<file path="src/rtl/mc_ctrl_pkg.sv">
// ============================================================================
//  Module      : mc_ctrl_pkg
//  Description : Shared encodings for the multicycle MIPS control unit:
//                opcodes, functs, ALU operation codes, states, select codes.
//  Revision    : 1.0 - initial release
// ============================================================================
`default_nettype none

package mc_ctrl_pkg;

    // Opcodes (IR[31:26])
    localparam logic [5:0] c_op_rtype = 6'b000000;
    localparam logic [5:0] c_op_addiu = 6'b001001;
    localparam logic [5:0] c_op_ori   = 6'b001101;
    localparam logic [5:0] c_op_lui   = 6'b001111;
    localparam logic [5:0] c_op_lw    = 6'b100011;
    localparam logic [5:0] c_op_sw    = 6'b101011;
    localparam logic [5:0] c_op_beq   = 6'b000100;
    localparam logic [5:0] c_op_j     = 6'b000010;

    // R-type functs (IR[5:0])
    localparam logic [5:0] c_fn_addu = 6'b100001;
    localparam logic [5:0] c_fn_subu = 6'b100011;
    localparam logic [5:0] c_fn_add  = 6'b100000;
    localparam logic [5:0] c_fn_and  = 6'b100100;
    localparam logic [5:0] c_fn_or   = 6'b100101;
    localparam logic [5:0] c_fn_slt  = 6'b101010;

    // ALU operation codes, shared with the ALU
    localparam logic [5:0] c_alu_addu = 6'b100001;
    localparam logic [5:0] c_alu_subu = 6'b100011;
    localparam logic [5:0] c_alu_add  = 6'b100000;
    localparam logic [5:0] c_alu_and  = 6'b100100;
    localparam logic [5:0] c_alu_or   = 6'b100101;
    localparam logic [5:0] c_alu_slt  = 6'b101010;
    localparam logic [5:0] c_alu_lui  = 6'b001111;

    // alu_src_a / alu_src_b / pc_src selects
    localparam logic       c_srca_pc     = 1'b0;
    localparam logic       c_srca_a      = 1'b1;
    localparam logic [1:0] c_srcb_b      = 2'd0;
    localparam logic [1:0] c_srcb_four   = 2'd1;
    localparam logic [1:0] c_srcb_imm    = 2'd2;
    localparam logic [1:0] c_srcb_br     = 2'd3;
    localparam logic [1:0] c_pc_alu      = 2'd0;
    localparam logic [1:0] c_pc_aluout   = 2'd1;
    localparam logic [1:0] c_pc_jump     = 2'd2;

    typedef enum logic [3:0] {
        S_FETCH    = 4'd0,
        S_DECODE   = 4'd1,
        S_EXE_R    = 4'd2,
        S_WB_R     = 4'd3,
        S_EXE_I    = 4'd4,
        S_WB_I     = 4'd5,
        S_MEM_ADDR = 4'd6,
        S_MEM_RD   = 4'd7,
        S_WB_LD    = 4'd8,
        S_MEM_WR   = 4'd9,
        S_BR       = 4'd10,
        S_JMP      = 4'd11,
        S_ILL      = 4'd12
    } state_t;

endpackage

`default_nettype wire

</file>
<file path="src/rtl/mc_ctrl_funct_dec.sv">
// ============================================================================
//  Module      : mc_funct_dec
//  Description : Combinational R-type funct decoder -> {aluop, legal}.
//  Revision    : 1.0 - initial release
// ============================================================================
`default_nettype none

module mc_funct_dec
    import mc_ctrl_pkg::*;
(
    input  logic [5:0] funct,
    output logic [5:0] aluop,
    output logic       legal
);

    always_comb begin
        aluop = c_alu_addu;
        legal = 1'b1;
        case (funct)
            c_fn_addu: aluop = c_alu_addu;
            c_fn_subu: aluop = c_alu_subu;
            c_fn_add:  aluop = c_alu_add;
            c_fn_and:  aluop = c_alu_and;
            c_fn_or:   aluop = c_alu_or;
            c_fn_slt:  aluop = c_alu_slt;
            default:   legal = 1'b0;
        endcase
    end

endmodule

`default_nettype wire

</file>
<file path="src/rtl/mc_ctrl.sv">
// ============================================================================
//  Module      : mc_ctrl
//  Description : Multicycle MIPS control unit: state sequencing plus every
//                datapath select, write enable and ALU operation.
//  Revision    : 1.0 - initial release
// ============================================================================
`default_nettype none

module mc_ctrl
    import mc_ctrl_pkg::*;
(
    input  logic       clk,
    input  logic       rst,
    input  logic [5:0] op,
    input  logic [5:0] funct,
    input  logic       zero,
    input  logic       mem_ready,
    output logic [5:0] aluop,
    output logic       alu_src_a,
    output logic [1:0] alu_src_b,
    output logic       ext_op,
    output logic       reg_dst,
    output logic       mem_to_reg,
    output logic [1:0] pc_src,
    output logic       pc_wr,
    output logic       ir_wr,
    output logic       reg_wr,
    output logic       mem_rd,
    output logic       mem_wr,
    output logic       i_or_d,
    output logic       ill_inst,
    output logic [3:0] state
);

    state_t     r_state;
    state_t     w_next;
    logic [5:0] w_fn_aluop;
    logic       w_fn_legal;
    logic       w_pc_wr, w_ir_wr, w_reg_wr, w_mem_rd, w_mem_wr, w_ill;

    mc_funct_dec u_funct_dec (
        .funct (funct),
        .aluop (w_fn_aluop),
        .legal (w_fn_legal)
    );

    always_ff @(posedge clk) begin
        if (rst) r_state <= S_FETCH;
        else     r_state <= w_next;
    end

    always_comb begin
        w_next     = r_state;
        aluop      = c_alu_addu;
        alu_src_a  = c_srca_pc;
        alu_src_b  = c_srcb_b;
        ext_op     = 1'b0;
        reg_dst    = 1'b0;
        mem_to_reg = 1'b0;
        pc_src     = c_pc_alu;
        i_or_d     = 1'b0;
        w_pc_wr    = 1'b0;
        w_ir_wr    = 1'b0;
        w_reg_wr   = 1'b0;
        w_mem_rd   = 1'b0;
        w_mem_wr   = 1'b0;
        w_ill      = 1'b0;
        case (r_state)
            S_FETCH: begin
                w_mem_rd  = 1'b1;
                alu_src_b = c_srcb_four;
                if (mem_ready) begin
                    w_ir_wr = 1'b1;
                    w_pc_wr = 1'b1;
                    w_next  = S_DECODE;
                end
            end
            S_DECODE: begin
                // Speculative branch target into ALUOut
                alu_src_b = c_srcb_br;
                case (op)
                    c_op_rtype: w_next = w_fn_legal ? S_EXE_R : S_ILL;
                    c_op_addiu,
                    c_op_ori,
                    c_op_lui:   w_next = S_EXE_I;
                    c_op_lw,
                    c_op_sw:    w_next = S_MEM_ADDR;
                    c_op_beq:   w_next = S_BR;
                    c_op_j:     w_next = S_JMP;
                    default:    w_next = S_ILL;
                endcase
            end
            S_EXE_R: begin
                alu_src_a = c_srca_a;
                aluop     = w_fn_aluop;
                w_next    = S_WB_R;
            end
            S_WB_R: begin
                reg_dst  = 1'b1;
                w_reg_wr = 1'b1;
                w_next   = S_FETCH;
            end
            S_EXE_I: begin
                alu_src_a = c_srca_a;
                alu_src_b = c_srcb_imm;
                w_next    = S_WB_I;
                case (op)
                    c_op_ori: aluop  = c_alu_or;
                    c_op_lui: aluop  = c_alu_lui;
                    default:  ext_op = 1'b1;
                endcase
            end
            S_WB_I: begin
                w_reg_wr = 1'b1;
                w_next   = S_FETCH;
            end
            S_MEM_ADDR: begin
                alu_src_a = c_srca_a;
                alu_src_b = c_srcb_imm;
                ext_op    = 1'b1;
                w_next    = (op == c_op_sw) ? S_MEM_WR : S_MEM_RD;
            end
            S_MEM_RD: begin
                w_mem_rd = 1'b1;
                i_or_d   = 1'b1;
                if (mem_ready) w_next = S_WB_LD;
            end
            S_WB_LD: begin
                mem_to_reg = 1'b1;
                w_reg_wr   = 1'b1;
                w_next     = S_FETCH;
            end
            S_MEM_WR: begin
                w_mem_wr = 1'b1;
                i_or_d   = 1'b1;
                if (mem_ready) w_next = S_FETCH;
            end
            S_BR: begin
                alu_src_a = c_srca_a;
                aluop     = c_alu_subu;
                pc_src    = c_pc_aluout;
                w_pc_wr   = zero;
                w_next    = S_FETCH;
            end
            S_JMP: begin
                pc_src  = c_pc_jump;
                w_pc_wr = 1'b1;
                w_next  = S_FETCH;
            end
            S_ILL: begin
                w_ill  = 1'b1;
                w_next = S_FETCH;
            end
            default: w_next = S_FETCH;
        endcase
    end

    // Reset blocks every write, including a write still waiting on mem_ready
    assign pc_wr    = w_pc_wr  & ~rst;
    assign ir_wr    = w_ir_wr  & ~rst;
    assign reg_wr   = w_reg_wr & ~rst;
    assign mem_rd   = w_mem_rd & ~rst;
    assign mem_wr   = w_mem_wr & ~rst;
    assign ill_inst = w_ill    & ~rst;
    assign state    = r_state;

endmodule

`default_nettype wire

</file>
<file path="config.mk">
export PLATFORM = ihp-sg13g2
export DESIGN_NAME = mc_ctrl
export DESIGN_NICKNAME = d
export VERILOG_FILES = /design/src/rtl/mc_ctrl_pkg.sv /design/src/rtl/mc_ctrl_funct_dec.sv /design/src/rtl/mc_ctrl.sv
export SDC_FILE = /design/constraint.sdc
export NUM_CORES = 1
export LEC_CHECK = 0
export BUFFER_PORTS_ARGS = -buffer_cell sg13g2_buf_2
export CAP_MARGIN = 20
export CORE_AREA = 18 18 81 84
export CTS_BUF_LIST = sg13g2_buf_8
export CTS_CLUSTER_SIZE = 5
export DETAILED_ROUTE_END_ITERATION = 16
export DIE_AREA = 0 0 99 102
export GPL_TIMING_DRIVEN = 0
export PLACE_DENSITY = 0.68
export SYNTH_ARGS = -nofsm -noshare
export SYNTH_HDL_FRONTEND = slang
export SYNTH_SLANG_ARGS = --single-unit
</file>
<file path="constraint.sdc">
create_clock -name clk -period 1.12 [get_ports clk]
set_clock_uncertainty 0.1 [all_clocks]
set_input_delay 0.168 -clock clk [delete_from_list [all_inputs] [get_ports clk]]
set_output_delay 0.168 -clock clk [all_outputs]
set_load 0.02 [all_outputs]
</file>
==> impl_metrics.tcl, run 1 <==
set metrics [dict create \
    vias_per_cell 5.77 \
    status "finished, violations left" \
    place_congestion 0.566 \
    placed_area_mm2 0.00179 \
    start_util_pct 33.2 \
    worst_setup_path_end_kind "primary output" \
    cts_buffers 3 \
    ant_nets 0 \
    grt-ovfl-total 0 \
    synth_cell_type_count 29 \
    track_usage_pct 5.77 \
    clkSinkCount 4 \
    finalSetupViolCount 17 \
    fin_crit_sh_pct 115 \
    grt_max_degree 9 \
    fin_crit_ps 1290 \
    synth_cells 123 \
    hpwl_um 3160 \
    p_comb_share_pct 74.3 \
    p_int_mw 1.34 \
    root_buffer "buf_8" \
    tap_cells 0 \
    drc_errors 0 \
    ys_seq_area_share_pct 14.7 \
    drt-initial-drc-count 109 \
    wl_um 4500 \
    drv_fanout 0 \
    p_total_mw 2.21 \
    io_pins 41 \
    violations "negative setup slack" \
    clk_pin_slew_ps 20 \
    worst_pin_slew_ps 228 \
    arrival_ps 1020 \
    fp-row-count 17 \
    drtPass1Iterations 4 \
    grt_pass1_wl_um 6590 \
    clk_latency_ps 120 \
    ir_drop_uv 4310 \
    clockPowerShare_pct 11.0 \
    tns_ps -1500 \
    antenna_found_initial 0 \
    synth_seq_cells 4 \
    vias 1131 \
    hold_depth 2 \
    die_y_um 102 \
    slew_headroom_pct 90.9 \
    max_freq_ghz 0.777 \
    crit_type "flop to primary output" \
    pwr-share-seq_pct 14.7 \
    die_w_um 99 \
    first_global_vias 1078 \
    finalHoldViolations 0 \
    cp_max_fo 4 \
    hold_slack_ps 129 \
    rsz0062_at_grt "true" \
    p_leak_nw 124 \
    avgSynthCellArea_um2 10.8 \
    cts_tree "done" \
    rr_worst_depth 8 \
    p_sw_share_pct 39.4 \
    critPathSlowestCell "or4_1" \
    worstSetupStartpointType "flop" \
    nets 214 \
    drive_above_1_share_pct 45.4 \
    cts.path.max_buffers 2 \
    stdcell_area_mm2 0.00241 \
    fin_util_pct 60.0 \
    crit_path_cell_trace "buf_8, nand2b_2, or4_1, or3_1, buf_8" \
    wl_per_cell_um 22.9 \
    synthToLayoutAreaGrowth_pct 81.0 \
    port_buffers 38 \
    switchingPower_mw 0.871 \
    cpMostUsedCell "buf_8" \
    max_stage_delay_ps 270 \
    maxCapViolations 0 \
    diodes 0 \
    finalWorstSetupSlack_ps -167 \
    largest_register_ffs 4 \
    htreeDepth 1 \
    power_density_mw_per_mm2 919 \
    crit_required_ps 850 \
    cts_hold_buffers 0 \
    synthesis.area_mm2 0.00133 \
    core-area_mm2 0.00401 \
    ys.warnings.count 1 \
    hold_class "input pin to flop" \
    final_max_slew_viol_count 0 \
    die_area_mm2 0.0101 \
]
## path summary, 6_finish.rpt
path / from / end / slack, ps
worst max-delay path: state[2]$_SDFFE_PP0P_ / aluop[0] / -170
worst min-delay path: rst / state[0]$_SDFFE_PP0P_ / 130
worst max register to register: state[0]$_SDFFE_PP0P_ / state[0]$_SDFFE_PP0P_ / -70
worst min register to register: state[0]$_SDFFE_PP0P_ / state[0]$_SDFFE_PP0P_ / 390
## what timing repair did
item                                    4_1_cts  5_1_grt
gates resized for setup                      39       20
pin swaps                                    16       19
setup buffers                                20       11
endpoints found under the setup margin       24       22
## kinds of logic after synthesis
kind of cell	Yosys count	share of synthesized area, %
simple gates	72	49.3
flops	4	14.7
buf+inv	13	9.28
other cells	2	1.09
xor+xnor	1	1.09
mux	3	4.09
compound gates	28	20.5
## synthesized netlist by cell type, drive strengths merged
cell	instances	area share, %
or3	3	2.9
nor2b	4	2.7
nor4	5	4.1
buf	7	6.8
tielo	1	0.55
nand2	13	7.1
nand3b	2	1.9
nor3	6	4.6
a22oi	1	0.82
mux2	3	4.1
and2	5	3.4
xor2	1	1.1
o21ai	12	8.2
tiehi	1	0.55
a221oi	2	2.2
or4	2	2.2
inv	6	2.5
or2	3	2.0
dfrbpq	4	15
nand3	1	0.68
nand2b	12	8.6
a21oi	13	9.3
nor2	16	9.0
## placed cells by master (no fill, tap or decap), drive strengths merged, types with 3 or more instances in the layout
cell type  synthesis  layout
buf                7      77
nor2              16      16
nand2             13      13
a21oi             13      13
o21ai             12      12
nand2b            12      12
inv                6       6
nor3               6       6
and2               5       5
nor4               5       5
dfrbpq             4       4
tiehi              1       4
nor2b              4       4
mux2               3       3
or3                3       3
or2                3       3
## critical path: cells and delay by family, from the launching register on
kind / cells / cell delay, ps
buffers and inverters: 2 / 170
DFF: 1 / 180
and+or+nand+nor: 3 / 550
## layout make-up
type | instances | area [um^2]
Timing Repair Buffer | 69 | 855
Clock buffer | 3 | 70.8
Multi-Input combinational cell | 104 | 1110
Fill cell | 223 | 1600
Buffer | 5 | 85.3
Sequential cell | 4 | 203
Tie cell | 5 | 36.3
Inverter | 6 | 45.4
## power groups by stage
stage                     clock, mW  combinational (mW)  sequential (mW)
final                         0.243                1.64            0.326
after global routing          0.251                1.77            0.332
after CTS                     0.243                1.42            0.324
after detailed placement          0                1.00            0.324
after global placement            0               0.960            0.321
after floorplan                   0               0.651            0.345
## metal layers
layer | part of all wire (%) | wire length (um) | track usage, % | up-vias
Metal1 | - | - | - | 565
Metal2 | 50 | 2240 | 15.2 | 514
Metal3 | 44 | 1970 | 8.47 | 50
Metal4 | 6.1 | 275 | 0.0470 | 2
Metal5 | 0.36 | 16 | 0 | -
## stage by stage
stage | cells | setup slack (ps)
after global routing | 196 | -237
final | 196 | -167
after floorplan | 126 | -2.13
after global placement | 164 | -110
after detailed placement | 170 | -299
after CTS | 190 | -209
Power figures use the tool's default switching activity.
==> run 2: changes to the inputs <==
Settings changed: ABC_AREA set to 1, PLACE_DENSITY 0.68 to 0.64.
==> run 2 against run 1 <==
Effect of this change: the run still ends with negative setup slack unresolved; global-route usage down 0.94 points; via count down 18%; cell area down 21%; die area unchanged; critical path depth up 2; sequential share of layout area up 2.2 points; final cell count down 5.1%; synthesized area down 9.0%; worst setup slack better by 110 ps; worst hold slack better by 84 ps; critical endpoint is now aluop[1]; largest power group unchanged.
==> impl_metrics.tcl, run 2 <==
set metrics [dict create \
    status "finished, violations left" \
    violations "negative setup slack" \
    synth_area_leader_cell "dfrbpq_1" \
    vias_per_cell 5.01 \
    avgSynthCellArea_um2 10.1 \
    synth_cells 120 \
    fin_util_pct 47.5 \
    wl_um 3660 \
    grt_pass1_wl_um 5560 \
    dp.cells 163 \
    placed_area_mm2 0.00161 \
    synthToLayoutAreaGrowth_pct 57.3 \
    drtPass1Iterations 4 \
    track_usage_pct 4.83 \
    grt-ovfl-total 0 \
    synthesis.area_mm2 0.00121 \
    finalHoldViolations 0 \
    nets 203 \
    worst_setup_path_end_kind "primary output" \
    tap_cells 0 \
    worst_pin_slew_ps 198 \
    power_density_mw_per_mm2 856 \
    max_stage_delay_ps 190 \
    finalSetupViolCount 11 \
    layout_commonest_cell "buf_2" \
    hold_depth 4 \
    critPathSlowestCell "dfrbpq_2" \
    crit_type "flop to primary output" \
    ys.flop_type "dfrbpq_1" \
    fin_crit_sh_pct 106 \
    antenna_found_initial 0 \
    netlist_top_cells_count "16 x inv_1, 16 x nor2_1, 14 x nand2_1" \
    cts.path.max_buffers 2 \
    cpMostUsedCell "nand2_2" \
    arrival_ps 910 \
    hpwl_um 2890 \
    ir_drop_uv 8610 \
    cp_max_fo 4 \
    io_pins 41 \
    place_congestion 0.538 \
    cts_buffers 3 \
    finalWorstSetupSlack_ps -62.2 \
    hold_slack_ps 213 \
    fillers 273 \
    die_area_mm2 0.0101 \
    layout_common_cells "39 x buf_2, 19 x buf_1, 14 x inv_1, 13 x nor2_2, 12 x nand2_1" \
    die_w_um 99 \
    grt_max_degree 9 \
    synth_cell_type_count 28 \
    vias 931 \
    wl_metal2_um 2070 \
    drt-initial-drc-count 52 \
    maxCapViolations 0 \
    largest_register_ffs 4 \
    clk_pin_slew_ps 20 \
    cts_tree "done" \
    rsz0062_at_grt "true" \
    htreeDepth 1 \
    start_util_pct 30.2 \
    instances_no_fill 186 \
    drv_fanout 0 \
    slew_headroom_pct 92.1 \
    drive_above_1_share_pct 48.4 \
    yosys-top-cells-area "dfrbpq_1 16%, nor2_1 9.6%, nand2_1 8.4%, nand2_2 8.1%, a21oi_1 7.5%" \
    fp-row-count 17 \
    first_global_vias 929 \
    hold_class "input pin to flop" \
    diodes 0 \
    fin_crit_ps 1180 \
    synth_seq_cells 4 \
    ys_seq_area_share_pct 16.2 \
    ys.warnings.count 1 \
    root_buffer "buf_8" \
    clkSinkCount 4 \
    clk_latency_ps 120 \
    crit_cells 7 \
    max_freq_ghz 0.846 \
    drc_errors 0 \
    wl_per_cell_um 19.7 \
    port_buffers 39 \
    core-area_mm2 0.00401 \
    path_buf_inv 1 \
    rr_worst_depth 9 \
    cts_hold_buffers 0 \
    synth_top_area_share_pct 16.2 \
    metal4WireLength_um 61 \
    die_y_um 102 \
    final_max_slew_viol_count 0 \
    path_delay_family "simple AND/OR/NAND/NOR gates" \
    ant_nets 0 \
    wl_metal3_um 1520 \
    worstSetupStartpointType "flop" \
    stdcell_area_mm2 0.00190 \
    p_leak_nw 140 \
    crit_required_ps 850 \
    crit_path_cell_trace "nor2b_2, nand2_2, nor2_2, and3_1, nand2_2, nand3_1, buf_2" \
]
run 2: cell types whose count changed after synthesis, sizes merged, moves of 4 or more:
cell,delta
buf,-6
nand2b,-9
and2,-4
inv,+17
o21ai,-7
nand3,+6
nor2,+8
nand2,+10
run 2: final timing paths:
| path | slack, ps | end | from |
|---|---|---|---|
| setup / recovery | -60 | aluop[1] | state[2]$_SDFFE_PP0P_ |
| setup reg to reg | -10 | state[2]$_SDFFE_PP0P_ | state[2]$_SDFFE_PP0P_ |
| hold / removal | 210 | state[0]$_SDFFE_PP0P_ | mem_ready |
| hold reg to reg | 270 | state[0]$_SDFFE_PP0P_ | state[0]$_SDFFE_PP0P_ |
run 2: metrics by stage:
stage,power (mW),TNS [ps],setup WS [ps]
after floorplan,0.876,-43.8,-16.3
after global placement,1.16,-302,-77.2
after detailed placement,1.18,-1170,-194
after CTS,1.53,-276,-83.7
after global routing,1.75,-1280,-143
final,1.63,-294,-62.2
run 2: worst reg2reg max path, stage delays in order (launching register included):
cell and delay (ps):
dfrbpq_2 190, buf_1 90, nor2_2 100, inv_4 50, nor2_2 80, inv_2 40
nand3_1 50, nand2_2 100, o21ai_1 140, a21oi_1 60
run 2: final cells by class:
| class | count | area (um^2) | share of cell area [%] |
|---|---|---|---|
| Buffer | 1 | 7.26 | 0.381 |
| Clock buffer | 3 | 70.8 | 3.72 |
| Clock inverter | 1 | 5.44 | 0.286 |
| Inverter | 23 | 151 | 7.91 |
| Multi-Input combinational cell | 90 | 898 | 47.2 |
| Sequential cell | 4 | 203 | 10.7 |
| Tie cell | 5 | 36.3 | 1.91 |
| Timing Repair Buffer | 59 | 532 | 27.9 |
run 2: cell families (layout without fill, tap and decap cells):
kind of cell | Yosys count | after routing | synth area share (%)
compound gates | 18 | 18 | 14.4
flops | 4 | 4 | 16.2
other cells | 2 | 5 | 1.20
buf+inv | 24 | 87 | 12.3
simple gates | 72 | 72 | 55.9
run 2: repair_timing:
item | CTS | global route
setup buffers | 13 | 9
pin swaps | 5 | 9
cloned | 0 | 0
endpoints found under the hold margin | 0 | 0
resized for setup | 11 | 7
endpoints found under the setup margin | 18 | 14
run 2: where the power goes:
part / switching (mW) / total, mW / internal [mW]
logic: 0.625 / 1.04 / 0.414
registers: 0.0480 / 0.336 / 0.288
clock network: 0.0546 / 0.253 / 0.199
total: 0.727 / 1.63 / 0.901
run 2: routing by layer:
metal	global-route usage (%)	vias to the layer above	part of all wire, %
Metal1	-	512	-
Metal3	7.54	12	42
Metal2	12.2	407	57
Metal5	0	-	0
Metal4	0	0	1.7
==> run 3: changes to the inputs <==
Settings changed: GPL_TIMING_DRIVEN 0 to unset.
==> run 3 against run 2 <==
Effect of this change: the flow still finishes with violations (negative setup slack); critical path depth is 1 higher; final cell count rose by 4.8%; core utilization up 3.9 points; fmax fell by 4.9%; highest routed layer unchanged; count of clock-buffer cells in the layout is the same; power rose by 11%; non-clock buffer count is 10 higher; sequential share of layout area decreased by 0.81 points; combinational power up 17%; worst hold slack better by 65 ps; global-route usage increased by 0.37 points.
==> impl_metrics.tcl, run 3 (synthesized netlist as in run 2, its figures left out) <==
set metrics [dict create \
    nets 213 \
    first_global_vias 975 \
    cts_tree "done" \
    cts_hold_buffers 0 \
    htreeDepth 1 \
    die_w_um 99 \
    layout_commonest_cell "buf_2" \
    dpl_worst_slack_ps -1.05 \
    start_util_pct 30.2 \
    hold_class "flop to flop" \
    drc_errors 0 \
    clk_latency_ps 120 \
    port_buffers 39 \
    wl_um 4040 \
    grt_pass1_wl_um 6020 \
    startpoint "state[2]$_SDFFE_PP0P_" \
    place_congestion 0.512 \
    diodes 0 \
    core-area_mm2 0.00401 \
    arrival_ps 970 \
    io_pins 41 \
    grt_max_degree 9 \
    instances_no_fill 195 \
    drv_fanout 0 \
    crit_required_ps 850 \
    reg2reg_to "state[0]$_SDFFE_PP0P_" \
    status "finished, violations left" \
    drive_above_1_share_pct 52.3 \
    hold_start "state[0]$_SDFFE_PP0P_" \
    cts_buffers 3 \
    tap_cells 0 \
    clk_pin_slew_ps 20 \
    largest_register_ffs 4 \
    ant_nets 0 \
    fin_crit_sh_pct 111 \
    rsz0062_at_grt "true" \
    synthToLayoutAreaGrowth_pct 70.2 \
    die_y_um 102 \
    drt-initial-drc-count 99 \
    rr_worst_depth 11 \
    vias_per_cell 5.18 \
    antenna_found_initial 0 \
    fin_crit_ps 1240 \
    finalWorstSetupSlack_ps -122 \
    wl_per_cell_um 20.7 \
    slew_headroom_pct 93.0 \
    ir_drop_uv 18200 \
    r2r_start "state[2]$_SDFFE_PP0P_" \
    die_area_mm2 0.0101 \
    power_density_mw_per_mm2 881 \
    worstSetupStartpointType "flop" \
    maxCapViolations 0 \
    tns_ps -995 \
    root_buffer "buf_8" \
    worst_pin_slew_ps 175 \
    finalHoldViolations 0 \
    fp-row-count 17 \
    cp_max_fo 3 \
    worst_setup_path_end_kind "primary output" \
    clkSinkCount 4 \
    final_max_slew_viol_count 0 \
    grt-ovfl-total 0 \
    dp.cells 173 \
    p_total_mw 1.81 \
    worstSetupEndpoint "pc_wr" \
    layout_common_cells "42 x buf_2, 21 x buf_1, 15 x nor2_2, 13 x inv_1, 12 x nand2_2" \
    reg2reg_slack_ps -100 \
    finalSetupViolCount 14 \
    fillers 252 \
    track_usage_pct 5.19 \
    hpwl_um 2980 \
    violations "negative setup slack" \
    hold_slack_ps 279 \
    drtPass1Iterations 4 \
    p_leak_nw 136 \
    crit_type "flop to primary output" \
    max_freq_ghz 0.805 \
    vias 1010 \
    cts.path.max_buffers 2 \
]
[run 3: cell types whose count changed in the layout (fill, tap and decap cells not counted), moves of 2 or more]
| cell | change |
|---|---|
| a21oi_1 | -2 |
| a21oi_2 | +2 |
| buf_1 | +2 |
| buf_2 | +3 |
| buf_8 | +4 |
| nor2_1 | -2 |
| nor2_2 | +2 |
[run 3: metal layers]
metal   track usage, %  vias up  routed length, um
Metal2            14.2      452               2340
Metal4               0        0                109
Metal1               -      533                  -
Metal5               0        -                  0
Metal3            7.28       25               1590
[run 3: per-stage QoR]
stage	util [%]	instance area, um^2
global placement	41.9	1680
global route	51.4	2060
CTS	45.3	1820
finish	51.4	2060
detailed placement	41.9	1680
floorplan	-	1250
[run 3: worst min-delay path by stage]
| stage | end | cells past startpoint | slack (ps) |
|---|---|---|---|
| 6_report | state[0]$_SDFFE_PP0P_ | 2 | 280 |
| 4_1_cts | state[0]$_SDFFE_PP0P_ | 4 | 230 |
| 3_3_place_gp | state[0]$_SDFFE_PP0P_ | 2 | 290 |
| 5_1_grt | state[0]$_SDFFE_PP0P_ | 2 | 310 |
| 2_1_floorplan | state[0]$_SDFFE_PP0P_ | 3 | 200 |
| 3_5_place_dp | state[0]$_SDFFE_PP0P_ | 2 | 290 |
[run 3: critical path, cell delays in order (launching register included)]
cell and delay, ps:
dfrbpq_2 180, buf_2 90, buf_8 70, nor2_2 90
inv_2 70, nor2_2 90, a21oi_2 80, a21oi_2 80
buf_8 90
[run 3: cell type report]
cell class / count / area (um^2) / area share, %
Clock buffer: 3 / 70.8 / 3.44
Inverter: 23 / 151 / 7.31
Multi-Input combinational cell: 90 / 909 / 44.1
Sequential cell: 4 / 203 / 9.87
Tie cell: 5 / 36.3 / 1.76
Timing Repair Buffer: 70 / 689 / 33.5
[run 3: power by group]
part / switching, mW / internal [mW]
logic: 0.670 / 0.548
registers: 0.0616 / 0.288
clock network: 0.0512 / 0.196
[run 3: what timing repair did]
item	4_1_cts	5_1_grt
pin swaps	2	14
gates resized for setup	5	26
setup buffers	7	15
setup endpoints to repair	9	18
